**src/rtl/portal_rsp_arbiter_if.sv**
```systemverilog
// R-channel bundle: two per-source read-data queues in, one registered AXI R beat out.
// The master side drives request beats and consumer ready; the slave side is the arbiter.
interface portal_rsp_arbiter_if #(
    parameter int DATA_WIDTH = 32,
    parameter int ID_WIDTH   = 6
);
    logic [1:0]                 req_valid;
    logic [1:0]                 req_enq__ENA;
    logic [1:0][DATA_WIDTH-1:0] req_enq_data;
    logic [1:0][ID_WIDTH-1:0]   req_enq_id;
    logic [1:0]                 req_enq_last;
    logic [1:0]                 req_enq__RDY;

    logic                       out_enq__ENA;
    logic [DATA_WIDTH-1:0]      out_enq_data;
    logic [ID_WIDTH-1:0]        out_enq_id;
    logic                       out_enq_last;
    logic [1:0]                 out_enq_resp;
    logic                       out_enq__RDY;

    modport master (
        output req_valid,
        output req_enq__ENA,
        output req_enq_data,
        output req_enq_id,
        output req_enq_last,
        input  req_enq__RDY,
        input  out_enq__ENA,
        input  out_enq_data,
        input  out_enq_id,
        input  out_enq_last,
        input  out_enq_resp,
        output out_enq__RDY
    );

    modport slave (
        input  req_valid,
        input  req_enq__ENA,
        input  req_enq_data,
        input  req_enq_id,
        input  req_enq_last,
        output req_enq__RDY,
        output out_enq__ENA,
        output out_enq_data,
        output out_enq_id,
        output out_enq_last,
        output out_enq_resp,
        input  out_enq__RDY
    );
endinterface

```
**src/rtl/portal_rsp_arbiter.sv**
```systemverilog
// Burst-locked round-robin arbiter of two R-data sources onto one registered R beat (1-cycle latency).
// Source ready is combinational from consumer ready, so a full stage drains and reloads in one cycle.
module portal_rsp_arbiter #(
    parameter int DATA_WIDTH = 32,
    parameter int ID_WIDTH   = 6,
    parameter int MAX_BEATS  = 16
) (
    input  logic                   CLK,
    input  logic                   RST,
    portal_rsp_arbiter_if.slave    bus,
    input  logic                   err_clr,
    output logic                   err,
    output logic                   err_src,
    output logic [15:0]            burst_cnt0,
    output logic [15:0]            burst_cnt1
);
    localparam int CW = $clog2(MAX_BEATS) + 1;

    typedef enum logic [1:0] {
        IDLE  = 2'd0,
        LOCK0 = 2'd1,
        LOCK1 = 2'd2
    } state_t;

    state_t                 state;
    state_t                 state_nxt;
    logic                   last_grant;
    logic                   last_grant_nxt;
    logic [CW-1:0]          beat_cnt;
    logic [CW-1:0]          beat_num;

    logic                   full;
    logic [DATA_WIDTH-1:0]  out_data;
    logic [ID_WIDTH-1:0]    out_id;
    logic                   out_last;
    logic [1:0]             out_resp;

    logic                   drain;
    logic                   can_load;
    logic                   winner;
    logic [1:0]             rdy;
    logic [1:0]             acc;
    logic                   any_acc;
    logic                   sel;
    logic                   in_last;
    logic                   overrun;
    logic                   burst_end;

    // Grant and acceptance decode; next-state follows from the accepted beat only.
    always_comb begin
        drain    = full & bus.out_enq__RDY;
        can_load = ~full | drain;

        if (bus.req_valid == 2'b11) begin
            winner = ~last_grant;
        end else begin
            winner = bus.req_valid[1];
        end

        rdy[0] = can_load & (((state == IDLE) & ~winner & bus.req_valid[0]) | (state == LOCK0));
        rdy[1] = can_load & (((state == IDLE) &  winner & bus.req_valid[1]) | (state == LOCK1));

        acc      = bus.req_enq__ENA & rdy;
        any_acc  = |acc;
        sel      = acc[1];
        in_last  = sel ? bus.req_enq_last[1] : bus.req_enq_last[0];
        beat_num = beat_cnt + CW'(1);

        // The MAX_BEATS-th beat without last is closed off as the end of the burst.
        overrun   = any_acc & ~in_last & (beat_num == CW'(MAX_BEATS));
        burst_end = any_acc & (in_last | overrun);

        state_nxt      = state;
        last_grant_nxt = last_grant;
        if (burst_end) begin
            state_nxt      = IDLE;
            last_grant_nxt = sel;
        end else if (any_acc) begin
            state_nxt = sel ? LOCK1 : LOCK0;
        end
    end

    always_ff @(posedge CLK or posedge RST) begin
        if (RST) begin
            state      <= IDLE;
            last_grant <= 1'b1;
            beat_cnt   <= '0;
        end else begin
            state      <= state_nxt;
            last_grant <= last_grant_nxt;
            if (burst_end) begin
                beat_cnt <= '0;
            end else if (any_acc) begin
                beat_cnt <= beat_num;
            end
        end
    end

    always_ff @(posedge CLK or posedge RST) begin
        if (RST) begin
            full     <= 1'b0;
            out_data <= '0;
            out_id   <= '0;
            out_last <= 1'b0;
            out_resp <= 2'd0;
        end else if (any_acc) begin
            full     <= 1'b1;
            out_data <= sel ? bus.req_enq_data[1] : bus.req_enq_data[0];
            out_id   <= sel ? bus.req_enq_id[1]   : bus.req_enq_id[0];
            out_last <= in_last | overrun;
            out_resp <= overrun ? 2'd2 : 2'd0;
        end else if (drain) begin
            full <= 1'b0;
        end
    end

    always_ff @(posedge CLK or posedge RST) begin
        if (RST) begin
            burst_cnt0 <= 16'd0;
            burst_cnt1 <= 16'd0;
            err        <= 1'b0;
            err_src    <= 1'b0;
        end else begin
            if (burst_end & ~sel) begin
                burst_cnt0 <= burst_cnt0 + 16'd1;
            end
            if (burst_end & sel) begin
                burst_cnt1 <= burst_cnt1 + 16'd1;
            end
            // A fresh overrun outranks a simultaneous clear.
            if (overrun) begin
                err     <= 1'b1;
                err_src <= sel;
            end else if (err_clr) begin
                err <= 1'b0;
            end
        end
    end

    assign bus.req_enq__RDY = rdy;
    assign bus.out_enq__ENA = full;
    assign bus.out_enq_data = out_data;
    assign bus.out_enq_id   = out_id;
    assign bus.out_enq_last = out_last;
    assign bus.out_enq_resp = out_resp;

endmodule

```
**src/flat_wrapper.sv**
```systemverilog
// flat-port wrapper written by rule: the top's interface ports become plain ports
module portal_rsp_arbiter_flat 
#(
    parameter int DATA_WIDTH = 32,
    parameter int ID_WIDTH   = 6,
    parameter int MAX_BEATS  = 16
)
  (CLK, RST, err_clr, err, err_src, burst_cnt0, burst_cnt1, bus_req_valid, bus_req_enq__ENA, bus_req_enq_data, bus_req_enq_id, bus_req_enq_last, bus_req_enq__RDY, bus_out_enq__ENA, bus_out_enq_data, bus_out_enq_id, bus_out_enq_last, bus_out_enq_resp, bus_out_enq__RDY);
  portal_rsp_arbiter_if #(.DATA_WIDTH(DATA_WIDTH), .ID_WIDTH(ID_WIDTH)) bus_i ();
  input  logic CLK;
  input  logic RST;
  input  logic err_clr;
  output logic err;
  output logic err_src;
  output logic [15:0] burst_cnt0;
  output logic [15:0] burst_cnt1;
  input wire logic [$bits(bus_i.req_valid)-1:0] bus_req_valid;
  input wire logic [$bits(bus_i.req_enq__ENA)-1:0] bus_req_enq__ENA;
  input wire logic [$bits(bus_i.req_enq_data)-1:0] bus_req_enq_data;
  input wire logic [$bits(bus_i.req_enq_id)-1:0] bus_req_enq_id;
  input wire logic [$bits(bus_i.req_enq_last)-1:0] bus_req_enq_last;
  output wire logic [$bits(bus_i.req_enq__RDY)-1:0] bus_req_enq__RDY;
  output wire logic [$bits(bus_i.out_enq__ENA)-1:0] bus_out_enq__ENA;
  output wire logic [$bits(bus_i.out_enq_data)-1:0] bus_out_enq_data;
  output wire logic [$bits(bus_i.out_enq_id)-1:0] bus_out_enq_id;
  output wire logic [$bits(bus_i.out_enq_last)-1:0] bus_out_enq_last;
  output wire logic [$bits(bus_i.out_enq_resp)-1:0] bus_out_enq_resp;
  input wire logic [$bits(bus_i.out_enq__RDY)-1:0] bus_out_enq__RDY;
  assign bus_i.req_valid = bus_req_valid;
  assign bus_i.req_enq__ENA = bus_req_enq__ENA;
  assign bus_i.req_enq_data = bus_req_enq_data;
  assign bus_i.req_enq_id = bus_req_enq_id;
  assign bus_i.req_enq_last = bus_req_enq_last;
  assign bus_req_enq__RDY = bus_i.req_enq__RDY;
  assign bus_out_enq__ENA = bus_i.out_enq__ENA;
  assign bus_out_enq_data = bus_i.out_enq_data;
  assign bus_out_enq_id = bus_i.out_enq_id;
  assign bus_out_enq_last = bus_i.out_enq_last;
  assign bus_out_enq_resp = bus_i.out_enq_resp;
  assign bus_i.out_enq__RDY = bus_out_enq__RDY;
  portal_rsp_arbiter #(.DATA_WIDTH(DATA_WIDTH), .ID_WIDTH(ID_WIDTH), .MAX_BEATS(MAX_BEATS)) u_core (.CLK(CLK), .RST(RST), .bus(bus_i), .err_clr(err_clr), .err(err), .err_src(err_src), .burst_cnt0(burst_cnt0), .burst_cnt1(burst_cnt1));
endmodule
```
**config.mk**
```make
export PLATFORM = asap7
export DESIGN_NAME = portal_rsp_arbiter_flat
export DESIGN_NICKNAME = d
export VERILOG_FILES = /design/src/rtl/portal_rsp_arbiter_if.sv /design/src/rtl/portal_rsp_arbiter.sv /design/src/flat_wrapper.sv
export SDC_FILE = /design/constraint.sdc
export NUM_CORES = 1
export LEC_CHECK = 0
export BUFFER_PORTS_ARGS = -buffer_cell BUFx2_ASAP7_75t_R
export CORE_MARGIN = 1.2
export CORE_UTILIZATION = 47
export CORNER = BC
export DETAILED_ROUTE_END_ITERATION = 10
export GPL_TIMING_DRIVEN = 0
export HOLD_SLACK_MARGIN = 12.0
export PLACE_DENSITY = 0.87
export SYNTH_ARGS = -nofsm -noshare
export SYNTH_HDL_FRONTEND = slang
export SYNTH_SLANG_ARGS = --single-unit
```
**constraint.sdc**
```tcl
# times in ps, capacitances in fF
create_clock -name CLK -period 254 [get_ports CLK]
set_clock_uncertainty 10 [all_clocks]
set_input_delay 50.8 -clock CLK [delete_from_list [all_inputs] [get_ports CLK]]
set_output_delay 50.8 -clock CLK [all_outputs]
set_load 3 [all_outputs]
```
== Yosys cells after proc, flatten, opt, wreduce, memory -nomap -nowiden ==
Cells that the tools add are included.
Operators by class
  $add $sub $neg: 3
  equality and inequality tests: 4
  muxes and demuxes: 14
  bitwise gates (word level): 22
  reductions and logical operators: 5
Operator list (count)
  $add 16x1->16 const B: 2
  $mux 32: 1
  $and 1x1->1: 12
  $mux 5: 2
  $mux 2: 4
  $mux 1: 6
  $mux 6: 1
  $reduce_bool 2->1: 3
  $add 5x1->5 const B: 1
  $eq 5x5->1 const B: 1
  $not 1->1: 5
  $eq 2x2->1 const B: 2
  $or 1x1->1: 4
  $and 2x2->2: 1
  $eq 2x1->1 const B: 1
  $logic_not 2->1: 1
  $reduce_or 2->1: 1
Word-level totals
  register bits after elaboration: 84
  bits of input ports: 86
  output and inout bits: 78

== Depth between registers and ports, before layout ==
Gate-level depths: netlist of the first run.
  depth after elaboration: 15
  depth in mapped cells: 7
  depth with buffers taken out: 6

== Worst setup path after synthesis of the first run ==
OpenSTA, ideal clock, no wires.
  path kind: register to register
  start: reg u_core.burst_cnt0[0]
  end: reg u_core.burst_cnt0[15]
  arrival: 230.2 ps
  required time: 228.6 ps
  path slack: -1.6 ps
  stages on the path, launching flop included: 7
  path buffers: 0
  cells stage by stage: DFFASRHQNx1 -> OR4x1 -> OR5x1 -> OR5x1 -> OR4x1 -> OR3x1 -> XNOR2x1
On the way
  cells in the longest elaborated chain, start to end: 1
Ends and longest elaborated chain
  start: declaration: RTL line portal_rsp_arbiter.sv:14  | output logic [15:0] burst_cnt0,
  start signal: assignment: RTL line portal_rsp_arbiter.sv:125  | burst_cnt0 <= burst_cnt0 + 16'd1;
  $add 16x1->16: RTL line portal_rsp_arbiter.sv:125
Every way passes these cells.
A chain may end at the register's enable or synchronous reset.

== Worst setup path in the final report of the first run ==
  start: reg u_core.burst_cnt1[0]
  end: reg u_core.burst_cnt1[14]
On the way
  cells in the longest elaborated chain, start to end: 1
Ends and longest elaborated chain
  start: declaration: RTL line portal_rsp_arbiter.sv:15  | output logic [15:0] burst_cnt1
  start signal: assignment: RTL line portal_rsp_arbiter.sv:128  | burst_cnt1 <= burst_cnt1 + 16'd1;
  $add 16x1->16: RTL line portal_rsp_arbiter.sv:128
Every way passes these cells.

==> reports/summary.md, run 1 <==
### Detailed routing
• **count of routing violations after the opening detailed-route iteration** 165
• **Routed wire per std cell** 1.989 um
• **antenna-violating nets left** 0
• **routed wire length** 1.573 mm
• **Vias** 5212
• **Initial DRT Pass Iterations** 5
• **post-route M2 wirelength** 535 um
• **routed vias/inst** 6.589
• **DRC violation count after routing** 0
• **wire length on M4** 224 um
• **sum of M3 wire segment lengths after detailed routing** 728 um

### GRT
• **grt ovf** 0
• **via count of the first global-routing pass** 4822
• **wire length of the first global-routing pass** 2.414 mm
• **maximum number of pins on one net before global-route repair** 84
• **aggregate global-route resource usage** 0.09820

### Placed design
• **standard cell area after detailed placement** 79.30 um^2
• **number of port buffers** 162
• **final HPWL from detailed placement** 1.181 mm
• **pre-CTS setup slack** -34.16 ps
• **routability cong.** 0.5465

### Timing
• **ratio of final minimum period to clock period** 0.9850
• **number of failing setup endpoints in the final timing report** 0
• **setup repair after global routing missed its margin** no
• **Max-Slew Margin vs Limit** 0.02642
• **summed negative setup slack over all endpoints** 0 ps
• **minimum hold slack** 16.00 ps
• **Hold Fails Final Rpt** 0
• **min cycle time layout** 250.2 ps
• **number of max-slew violations in the final report** 0
• **Worst-Margin Slew** 311.5 ps
• **Fmax achieved** 3997 MHz
• **slack of the critical path** 3.804 ps

### Layout
• **final net count** 791
• **number of filler cells placed in the layout** 620
• **ant diodes** 0
• **Final Instance Area** 84.48 um^2
• **share of cells above drive strength 1** 0.4810
• **area growth from synthesis to layout** 37.36%

### Synth
• **synthesized netlist cell count** 409
• **Compound-Gate Fraction of Synth Area** 0.1852
• **number of distinct standard cells referenced by the synthesized netlist** 24
• **Synth warnings** 1
• **Synth top area share** 0.5116
• **register bit total from synthesis** 83
• **largest area contributor in the netlist** DFFASRHQNx1_ASAP7_75t_R
• **arithmetic-cell share of the synthesized area counting full adders, half adders and majority gates** 0
• **largest cells by area after synthesis** DFFASRHQNx1_ASAP7_75t_R, XNOR2x2_ASAP7_75t_R, AO221x1_ASAP7_75t_R
• **average cell area after synthesis** 0.1504 um^2
• **Netlist Area Pre-Place** 61.50 um^2
• **Simple-Gate Fraction of Synth Area** 0.1335
• **combinational family with the most area after synthesis** compound AO/OA/AOI/OAI gates
• **post-synthesis share of cell area spent on xor and xnor gates** 0.08393
• **sequential-to-total area share from yosys stat** 0.5116

### Min path
• **hold-critical path endpoint** u_core.bus.out_enq_data[4]
• **hold path startpoint** bus_req_enq_data[4]
• **Tightest Hold Check Type** in -> reg
• **depth of the worst hold-timing path** 3

### Power
• **maximum vdd drop** 8.407 mV
• **Lkg Pwr** 41.60 nW
• **power density over cell area** 27520 nW/um^2

### CTS
• **TritonCTS clock tree** done
• **H-tree lvl count** 3
• **buffers from clock root to sink, at most** 2
• **clk sinks** 83
• **Root Buffer Master** BUFx4_ASAP7_75t_R
• **clock buffers created by TritonCTS** 9
• **clock transition at the register clock pins on the worst setup and hold paths after CTS** 18 ps
• **clock latency at the later pin of the worst-skew pair** 48 ps

### Critical path
• **crit path kind** reg -> reg
• **total buffers and inverters traversed by the critical path** 0
• **CP startpoint kind** flip-flop
• **register-to-register path setup slack** 4 ps
• **Setup crit end kind** flip-flop
• **maximum single-stage delay on the critical path** 48 ps
• **slowest CP cell** DFFASRHQNx1_ASAP7_75t_R
• **FF-to-FF Start** u_core.burst_cnt1[0]
• **most used cell, CP** OR4x1_ASAP7_75t_R
• **Largest delay share family, worst path** simple AND/OR/NAND/NOR gates
• **Crit Reg-Reg Endpoint** u_core.burst_cnt1[14]
• **arrival time at the worst endpoint** 275 ps
• **largest driver fanout on the critical path** 5
• **Levels on crit path** 6
• **path depth of the worst reg2reg path** 6
• **chain of cells forming the critical path** OR4x1 -> OR4x1 -> OR4x1 -> OR4x2 -> OR4x1 -> XNOR2x2
• **WP data required** 278 ps

### Outcome
• **result of the run** completed

### Job
• **maxcap violations** 0

### Floorplan
• **floorplan die width** 13.84 um
• **Total Die Area** 191.5 um^2
• **initial standard-cell utilization of the core** 0.4876
• **number of rows in the core area** 41
• **core box area** 126.1 um^2
• **I/O pin total** 164
• **floorplan die height** 13.84 um

==> worst max-delay path by stage <==
| stage | end | startpoint |
|---|---|---|
| 2_1_floorplan | u_core.burst_cnt0[2] | bus_out_enq__RDY |
| 3_3_place_gp | u_core.burst_cnt0[5] | bus_req_valid[0] |
| 3_5_place_dp | u_core.burst_cnt0[2] | bus_req_valid[0] |
| 4_1_cts | u_core.burst_cnt1[14] | u_core.burst_cnt1[2] |
| 5_1_grt | u_core.burst_cnt1[14] | u_core.burst_cnt1[0] |
| 6_report | u_core.burst_cnt1[14] | u_core.burst_cnt1[0] |
==> layout by cell type, fill, tap and decap left out <==
master	instances
AND2x2_ASAP7_75t_R	31
AND3x1_ASAP7_75t_R	6
AO21x1_ASAP7_75t_R	15
AO221x1_ASAP7_75t_R	26
AO32x1_ASAP7_75t_R	13
AOI211x1_ASAP7_75t_R	1
AOI21x1_ASAP7_75t_R	2
BUFx12_ASAP7_75t_R	2
BUFx2_ASAP7_75t_R	213
BUFx3_ASAP7_75t_R	13
BUFx4_ASAP7_75t_R	9
BUFx8_ASAP7_75t_R	3
DFFASRHQNx1_ASAP7_75t_R	83
INVx1_ASAP7_75t_R	81
INVx2_ASAP7_75t_R	1
NAND2x1_ASAP7_75t_R	5
NOR2x1_ASAP7_75t_R	5
OA211x2_ASAP7_75t_R	4
OA21x2_ASAP7_75t_R	29
OAI21x1_ASAP7_75t_R	8
OR2x2_ASAP7_75t_R	5
OR3x1_ASAP7_75t_R	18
OR4x1_ASAP7_75t_R	16
OR4x2_ASAP7_75t_R	1
OR5x1_ASAP7_75t_R	3
TIEHIx1_ASAP7_75t_R	83
TIELOx1_ASAP7_75t_R	1
XNOR2x1_ASAP7_75t_R	2
XNOR2x2_ASAP7_75t_R	29
XOR2x2_ASAP7_75t_R	1
==> synthesized netlist by cell type <==
| library cell | n |
|---|---|
| AO21x1_ASAP7_75t_R | 15 |
| AND2x2_ASAP7_75t_R | 31 |
| XOR2x2_ASAP7_75t_R | 1 |
| OR2x2_ASAP7_75t_R | 5 |
| OAI21x1_ASAP7_75t_R | 8 |
| XNOR2x1_ASAP7_75t_R | 2 |
| DFFASRHQNx1_ASAP7_75t_R | 83 |
| AO221x1_ASAP7_75t_R | 26 |
| NOR2x1_ASAP7_75t_R | 5 |
| OA211x2_ASAP7_75t_R | 4 |
| OR4x1_ASAP7_75t_R | 17 |
| AOI21x1_ASAP7_75t_R | 2 |
| OA21x2_ASAP7_75t_R | 29 |
| AND3x1_ASAP7_75t_R | 6 |
| AOI211x1_ASAP7_75t_R | 1 |
| BUFx2_ASAP7_75t_R | 22 |
| INVx1_ASAP7_75t_R | 82 |
| XNOR2x2_ASAP7_75t_R | 29 |
| OR5x1_ASAP7_75t_R | 3 |
| NAND2x1_ASAP7_75t_R | 5 |
| TIELOx1_ASAP7_75t_R | 1 |
| AO32x1_ASAP7_75t_R | 13 |
| OR3x1_ASAP7_75t_R | 18 |
| TIEHIx1_ASAP7_75t_R | 1 |
==> kinds of logic after synthesis <==
kind of cell / count (synthesis)
buffers and inverters: 104
AO/OA/AOI/OAI: 98
AND/OR/NAND/NOR: 90
flip-flops: 83
XOR/XNOR: 32
other: 2
==> worst register-to-register path, stage by stage, from the launching register on <==
cell and delay (ps):
DFFASRHQNx1_ASAP7_75t_R 48, OR4x1_ASAP7_75t_R 32, OR4x1_ASAP7_75t_R 28, OR4x1_ASAP7_75t_R 31, OR4x2_ASAP7_75t_R 39, OR4x1_ASAP7_75t_R 30
XNOR2x2_ASAP7_75t_R 21
==> through the flow <==
stage	total power [mW]	util	std cells
finish	2.324	0.6697	791
global route	2.398	0.6697	791
CTS	2.308	0.6641	783
detailed placement	1.931	0.6287	735
global placement	1.910	0.6287	735
floorplan	1.634	-	491
==> area by class of cell <==
type | count | area [um^2] | area share
sequential | 83 | 31.46 | 0.3725
multi-input combinational | 220 | 24.77 | 0.2932
timing repair buffer | 204 | 15.06 | 0.1783
tie | 84 | 3.674 | 0.04349
inverter | 82 | 3.601 | 0.04263
tap | 82 | 2.391 | 0.02831
clock buffer | 15 | 1.983 | 0.02347
buffer | 21 | 1.531 | 0.01812
==> sequential cells by signal, indices dropped and copies added, names as in the netlist <==
name and flops:
u_core.err_src 1, u_core.burst_cnt1 16, u_core.bus.out_enq_last 1, u_core.err 1
u_core.bus.out_enq_resp 1, u_core.bus.out_enq_id 6, u_core.state 2, u_core.bus.out_enq__ENA 1
u_core.beat_cnt 5, u_core.last_grant 1, u_core.burst_cnt0 16, u_core.bus.out_enq_data 32
==> routing by layer <==
metal	global-route usage	vias up	part of all wire
M4	0.04043	89	0.14
M6	0	0	0
M3	0.1897	463	0.46
M2	0.2132	2784	0.34
M1	-	1876	-
M5	0.04202	0	0.054
M7	0	-	0
==> power by group <==
part / total, mW / leakage [nW] / switching (mW) / internal, mW
Combinational: 1.22 / 30.6 / 0.601 / 0.623
Sequential: 0.746 / 9.33 / 0.0754 / 0.671
Clock: 0.354 / 1.64 / 0.159 / 0.195
Total: 2.32 / 41.6 / 0.835 / 1.49
==> repair_timing <==
item	in CTS	in global routing
resized for setup	0	1
cloned	0	0
pin swaps	2	5
setup buffers	5	8
setup endpoints to repair	18	4
endpoints found under the hold margin	28	0
hold buffers	29	0
Note: power is estimated with default switching activity, not from simulation.
==> run 2, diff against run 1 <==
- ABC_AREA: default -> 1
- CORE_UTILIZATION: 47 -> 48
- SLEW_MARGIN: default -> 15
==> run 2 against run 1 <==
Compared with the run above: worst hold slack got worse by 0.63 ps; routed wire length down 2.0%; flip-flop and latch count did not move; synthesized area up 8.4%; global-route usage fell by 0.54 points; final cell count increased by 9.1%; largest power group unchanged.
==> reports/summary.md, run 2 <==
### Outcome
• **result of the run** completed

### Synth
• **register bit total from synthesis** 83, unchanged
• **Netlist Area Pre-Place** 66.66 um^2, +8.4%
• **Synth warnings** 1, unchanged
• **Compound-Gate Fraction of Synth Area** 0.1667, -0.01849
• **synthesized netlist cell count** 492, +20%
• **arithmetic-cell share of the synthesized area counting full adders, half adders and majority gates** 0, unchanged
• **sequential-to-total area share from yosys stat** 0.4720, -0.03961
• **Simple-Gate Fraction of Synth Area** 0.2220, +0.08853
• **post-synthesis share of cell area spent on xor and xnor gates** 0.04374, -0.04018
• **combinational family with the most area after synthesis** simple AND/OR/NAND/NOR gates
• **most common library cells after synthesis** INVx1_ASAP7_75t_R, DFFASRHQNx1_ASAP7_75t_R, AO21x1_ASAP7_75t_R
• **share of synthesized registers carrying an async set or reset** 1.000, unchanged
• **largest cells by area after synthesis** DFFASRHQNx1_ASAP7_75t_R, AO21x1_ASAP7_75t_R, AND3x1_ASAP7_75t_R
• **largest area contributor in the netlist** DFFASRHQNx1_ASAP7_75t_R
• **number of distinct standard cells referenced by the synthesized netlist** 27, +13%
• **most repeated cell in the gate-level netlist after synthesis** INVx1_ASAP7_75t_R
• **Synth top area share** 0.4720, -0.03961
• **most used flip-flop cell after synthesis** DFFASRHQNx1_ASAP7_75t_R
• **average cell area after synthesis** 0.1355 um^2, -9.9%

### Layout
• **final cell count without fillers** 863, +9.1%
• **share of cells above drive strength 1** 0.3861, -0.09486
• **final net count** 858, +8.5%
• **leading cell types in the layout, fill and taps excluded** BUFx2_ASAP7_75t_R, INVx1_ASAP7_75t_R, DFFASRHQNx1_ASAP7_75t_R, TIEHIx1_ASAP7_75t_R, AO21x1_ASAP7_75t_R
• **fin util** 0.6576, -0.01216
• **flip-flop count of the largest register after layout** 32, unchanged
• **ant diodes** 0, unchanged
• **area growth from synthesis to layout** 34.21%
• **most common library cell in the layout ignoring fill and taps** BUFx2_ASAP7_75t_R

### Power
• **maximum vdd drop** 12.07 mV, +44%
• **Lkg Pwr** 45.51 nW, +9.4%
• **power density over cell area** 30120 nW/um^2, +9.5%

### Floorplan
• **number of rows in the core area** 43, +4.9%
• **I/O pin total** 164, unchanged
• **core box area** 136.0 um^2, +7.9%
• **Total Die Area** 201.2 um^2, +5.1%
• **floorplan die height** 14.18 um, +2.5%
• **initial standard-cell utilization of the core** 0.4900, +0.002413
• **floorplan die width** 14.18 um, +2.5%

### Timing
• **number of failing setup endpoints in the final timing report** 0, unchanged
• **slack of the critical path** 7.879 ps, +4.075 ps
• **Max-Slew Margin vs Limit** 0.7080, +0.6816
• **summed negative setup slack over all endpoints** 0 ps, unchanged
• **number of max-slew violations in the final report** 0, unchanged
• **ratio of final minimum period to clock period** 0.9690, -0.01604
• **minimum hold slack** 15.37 ps, -0.6345 ps
• **Worst-Margin Slew** 93.43 ps, -218.1 ps
• **Hold Fails Final Rpt** 0, unchanged
• **min cycle time layout** 246.1 ps, -4.075 ps
• **Fmax achieved** 4063 MHz, +1.7%

### Detailed routing
• **count of routing violations after the opening detailed-route iteration** 146, -12%
• **wire length on M4** 175 um, -22%
• **Initial DRT Pass Iterations** 4, -1
• **Vias** 5309, +1.9%
• **routed wire length** 1.542 mm, -2.0%
• **routed vias/inst** 6.152, -6.6%
• **Routed wire per std cell** 1.787 um, -10%
• **DRC violation count after routing** 0, unchanged
• **antenna-violating nets left** 0, unchanged
• **post-route M2 wirelength** 499 um, -6.7%
• **sum of M3 wire segment lengths after detailed routing** 749 um, +2.9%

### Critical path
• **path depth of the worst reg2reg path** 9, +3
• **Largest delay share family, worst path** buffers and inverters
• **CP startpoint kind** flip-flop
• **crit path kind** reg -> out
• **WP data required** 193 ps, -85 ps
• **slowest CP cell** DFFASRHQNx1_ASAP7_75t_R
• **arrival time at the worst endpoint** 185 ps, -89 ps
• **maximum single-stage delay on the critical path** 47 ps, about the same
• **chain of cells forming the critical path** OAI21x1 -> AOI21x1 -> BUFx6f -> BUFx3 -> BUFx2
• **largest driver fanout on the critical path** 10, +5
• **Setup crit end kind** output port
• **total buffers and inverters traversed by the critical path** 3, +3
• **Levels on crit path** 5, -1

### Placed design
• **number of port buffers** 162, unchanged
• **pre-CTS setup slack** -17.96 ps, +16.20 ps
• **# placed instances** 822, +12%
• **routability cong.** 0.5843, +6.9%
• **final HPWL from detailed placement** 1.174 mm, -0.58%

### CTS
• **clock transition at the register clock pins on the worst setup and hold paths after CTS** 19 ps, about the same
• **buffers from clock root to sink, at most** 2, unchanged
• **TritonCTS clock tree** done
• **clock buffers created by TritonCTS** 9, unchanged
• **clock latency at the later pin of the worst-skew pair** 48 ps, about the same
• **H-tree lvl count** 3, unchanged
• **clk sinks** 83, unchanged
• **Root Buffer Master** BUFx4_ASAP7_75t_R

### GRT
• **via count of the first global-routing pass** 5250, +8.9%
• **wire length of the first global-routing pass** 2.400 mm, -0.58%
• **aggregate global-route resource usage** 0.09278, -0.005422
• **grt ovf** 0, unchanged
• **maximum number of pins on one net before global-route repair** 84, unchanged

### Job
• **maxcap violations** 0, unchanged

### Min path
• **Tightest Hold Check Type** in -> reg
• **depth of the worst hold-timing path** 3, unchanged

==> run 2: cell types whose count changed after synthesis, sizes merged, moves of 20 or more <==
cell	before	now
AND3	6	49
AO21	15	61
NAND2	5	25
NOR2	5	34
OA21	29	6
XNOR2	31	0
==> run 2: final cells by class <==
cell class / count / area (um^2)
tap: 86 / 2.508
timing repair buffer: 187 / 14.35
tie: 84 / 3.674
fill: 669 / 46.58
buffer: 24 / 2.012
multi-input combinational: 284 / 28.88
sequential: 83 / 31.46
inverter: 99 / 4.374
clock buffer: 15 / 2.100
clock inverter: 1 / 0.1021
==> run 2: worst reg2reg max path, stage delays in order (launching register included) <==
cell	delay [ps]
DFFASRHQNx1_ASAP7_75t_R	48
BUFx3_ASAP7_75t_R	20
OA21x2_ASAP7_75t_R	18
OAI21x1_ASAP7_75t_R	7
NOR2x1_ASAP7_75t_R	26
OAI21x1_ASAP7_75t_R	27
AOI21x1_ASAP7_75t_R	19
BUFx6f_ASAP7_75t_R	19
NAND2x1_ASAP7_75t_R	14
XOR2x2_ASAP7_75t_R	25
==> run 2: final timing paths <==
| check | startpoint | end | slack, ps |
|---|---|---|---|
| max in group asynchronous | RST | u_core.last_grant | 144 |
| worst min register to register | u_core.bus.out_enq_last | u_core.bus.out_enq_last | 29 |
| worst max-delay path | u_core.last_grant | bus_req_enq__RDY[1] | 8 |
| min in group asynchronous | RST | u_core.bus.out_enq_data[11] | 19 |
| worst min-delay path | bus_req_enq_data[43] | u_core.bus.out_enq_data[11] | 15 |
| worst max register to register | u_core.bus.out_enq__ENA | u_core.burst_cnt0[15] | 11 |
==> run 2: power by group <==
part           internal [mW]  switching (mW)
Combinational          0.658           0.780
Clock                  0.216           0.169
Sequential             0.755           0.117
Total                   1.63            1.07
==> run 2: repair_timing <==
item                                    in CTS  in global routing
pin swaps                                    1                  4
endpoints found under the setup margin      19                 19
resized for setup                            3                  1
hold buffers                                15                  1
hold endpoints to repair                    14                 16
setup buffers                                3                  4
==> run 2: routing by layer <==
metal | GRT usage | share of wire
M3 | 0.1933 | 0.49
M5 | 0.04552 | 0.077
M7 | 0 | 0
M2 | 0.1867 | 0.32
M6 | 0 | 0
M4 | 0.02955 | 0.11
==> run 2: kinds of logic after synthesis <==
family | after synthesis
compound gates | 107
xor+xnor | 18
buf+inv | 123
flops | 83
other cells | 2
simple gates | 159
==> run 2: metrics by stage <==
| stage | cell area (um^2) | power, mW |
|---|---|---|
| finish | 89.46 | 2.695 |
| global route | 89.46 | 2.788 |
| CTS | 88.22 | 2.683 |
| detailed placement | 84.58 | 2.271 |
| global placement | 84.58 | 2.252 |
| floorplan | 70.26 | 1.921 |
==> run 3, diff against run 2 <==
- MAX_ROUTING_LAYER: default -> M5
==> run 3 against run 2 <==
Compared with the run above: fmax decreased by 0.32%; core utilization stayed put; power about the same; worst setup slack lost 0.78 ps; worst hold slack worse by 0.57 ps; via count rose by 0.17%; clock power is essentially flat; cell area stayed put; critical path depth stayed put; register-to-register slack about the same; critical path type unchanged.
==> reports/summary.md, run 3 (same netlist as run 2, synthesis figures left out) <==
### Outcome
• **result of the run** completed

### Power
• **Lkg Pwr** 45.51 nW, unchanged
• **proportion of power drawn by the clock network** 0.144, about the same
• **net switching component of the power** 1.069 mW, +0.27%
• **share of power burned in combinational logic** 0.533, about the same
• **share of power burned in registers** 0.323, about the same
• **internal power consumption** 1.629 mW, about the same
• **power density over cell area** 30150 nW/um^2, about the same
• **maximum vdd drop** 12.09 mV, +0.20%
• **switching fraction of total power** 0.3962, +0.0006711

### Timing
• **Fmax achieved** 4050 MHz, -0.32%
• **minimum hold slack** 14.80 ps, -0.5656 ps
• **number of failing setup endpoints in the final timing report** 0, unchanged
• **slack of the critical path** 7.098 ps, -0.7812 ps
• **Worst-Margin Slew** 89.21 ps, -4.218 ps
• **Max-Slew Margin vs Limit** 0.7212, +0.01318
• **min cycle time layout** 246.9 ps, +0.7812 ps
• **number of max-slew violations in the final report** 0, unchanged
• **Hold Fails Final Rpt** 0, unchanged
• **ratio of final minimum period to clock period** 0.9721, +0.003076

### CTS
• **clock transition at the register clock pins on the worst setup and hold paths after CTS** 19 ps, about the same
• **clk sinks** 83, unchanged
• **TritonCTS clock tree** done
• **clock buffers created by TritonCTS** 9, unchanged
• **clock latency at the later pin of the worst-skew pair** 48 ps, about the same
• **H-tree lvl count** 3, unchanged
• **buffers from clock root to sink, at most** 2, unchanged
• **Root Buffer Master** BUFx4_ASAP7_75t_R

### Job
• **maxcap violations** 0, unchanged

### Layout
• **ant diodes** 0, unchanged
• **share of cells above drive strength 1** 0.3861, unchanged
• **fin util** 0.6576, unchanged
• **area growth from synthesis to layout** 34.21%, unchanged
• **flip-flop count of the largest register after layout** 32, unchanged
• **most common library cell in the layout ignoring fill and taps** BUFx2_ASAP7_75t_R
• **leading cell types in the layout, fill and taps excluded** BUFx2_ASAP7_75t_R, INVx1_ASAP7_75t_R, DFFASRHQNx1_ASAP7_75t_R, TIEHIx1_ASAP7_75t_R, AO21x1_ASAP7_75t_R
• **final net count** 858, unchanged
• **Final Instance Area** 89.46 um^2, unchanged
• **final cell count without fillers** 863, unchanged

### Critical path
• **crit path kind** reg -> out
• **arrival time at the worst endpoint** 186 ps, about the same
• **largest driver fanout on the critical path** 10, unchanged
• **Setup crit end kind** output port
• **WP data required** 193 ps, about the same
• **CP startpoint kind** flip-flop

### Min path
• **Tightest Hold Check Type** in -> reg

### GRT
• **via count of the first global-routing pass** 5236, -0.27%
• **grt ovf** 0, unchanged
• **maximum number of pins on one net before global-route repair** 84, unchanged
• **aggregate global-route resource usage** 0.1212, +0.02838
• **wire length of the first global-routing pass** 2.408 mm, +0.33%

### Detailed routing
• **Initial DRT Pass Iterations** 4, unchanged
• **count of routing violations after the opening detailed-route iteration** 104, -29%
• **DRC violation count after routing** 0, unchanged
• **routed vias/inst** 6.162, +0.17%
• **antenna-violating nets left** 0, unchanged
• **Vias** 5318, +0.17%
• **routed wire length** 1.541 mm, about the same
• **Routed wire per std cell** 1.786 um, about the same

### Placed design
• **number of port buffers** 162, unchanged
• **final HPWL from detailed placement** 1.174 mm, unchanged
• **pre-CTS setup slack** -18.05 ps, -0.08800 ps
• **# placed instances** 822, unchanged
• **routability cong.** 0.6581, +13%
• **standard cell area after detailed placement** 84.58 um^2, unchanged

### Floorplan
• **initial standard-cell utilization of the core** 0.4900, unchanged
• **number of rows in the core area** 43, unchanged
• **Total Die Area** 201.2 um^2, unchanged
• **floorplan die width** 14.18 um, unchanged
• **I/O pin total** 164, unchanged
• **floorplan die height** 14.18 um, unchanged
• **core box area** 136.0 um^2, unchanged

[run 3: cell counts in the layout (fill, tap and decap cells not counted)]
Identical to the previous run, type by type.
[run 3: path summary, 6_finish.rpt]
path                                                    end                    start  cells after the start  slack (ps)
worst max-delay path                    bus_req_enq__RDY[1]  u_core.bus.out_enq__ENA                      5           7
worst min-delay path            u_core.bus.out_enq_data[10]     bus_req_enq_data[42]                      3          15
worst max register to register        u_core.burst_cnt0[15]  u_core.bus.out_enq__ENA                      9          11
worst min register to register      u_core.bus.out_enq_last  u_core.bus.out_enq_last                      1          29
max in group asynchronous                 u_core.last_grant                      RST                      4         140
min in group asynchronous       u_core.bus.out_enq_data[11]                      RST                      3          17
[run 3: layout make-up]
type,instances,area (um^2)
Multi-Input combinational cell,284,28.88
Fill cell,670,46.58
Clock inverter,1,0.1021
Timing Repair Buffer,187,14.35
Tap cell,86,2.508
Clock buffer,15,2.100
Sequential cell,83,31.46
Inverter,99,4.374
Buffer,24,2.012
Tie cell,84,3.674
[run 3: power groups by stage]
stage | clock network (mW) | logic [mW] | registers, mW
after floorplan | 0 | 1.04 | 0.877
after global routing | 0.406 | 1.50 | 0.881
after CTS | 0.391 | 1.42 | 0.874
after global placement | 0 | 1.36 | 0.888
final | 0.388 | 1.44 | 0.871
after detailed placement | 0 | 1.38 | 0.892
[run 3: timing repair]
action,CTS,global route
setup buffers,3,4
resized for setup,3,1
hold endpoints to repair,14,21
endpoints found under the setup margin,19,19
gates cloned,0,0
hold buffers,15,1
pin swaps,1,4
[run 3: per-layer routing]
layer  vias up  wire length, um  global-route usage
M1        2022                -                   -
M2        2755              506              0.1898
M3         421              738              0.1917
M4         120              165             0.02736
M5           0              131             0.04677
M6           0                0                   -
M7           -                0                   -
[run 3: worst max-delay path, cell delays in order (launching register included)]
cell                     delay [ps]
DFFASRHQNx1_ASAP7_75t_R          48
OAI21x1_ASAP7_75t_R              15
AOI21x1_ASAP7_75t_R              12
BUFx6f_ASAP7_75t_R               19
BUFx3_ASAP7_75t_R                20
BUFx2_ASAP7_75t_R                21
[run 3: metrics by stage]
step                TNS [ps]  power (mW)
finish                     0       2.697
global route         -0.3628       2.788
CTS                        0       2.683
detailed placement    -371.4       2.271
global placement      -337.2       2.252
floorplan                  0       1.921
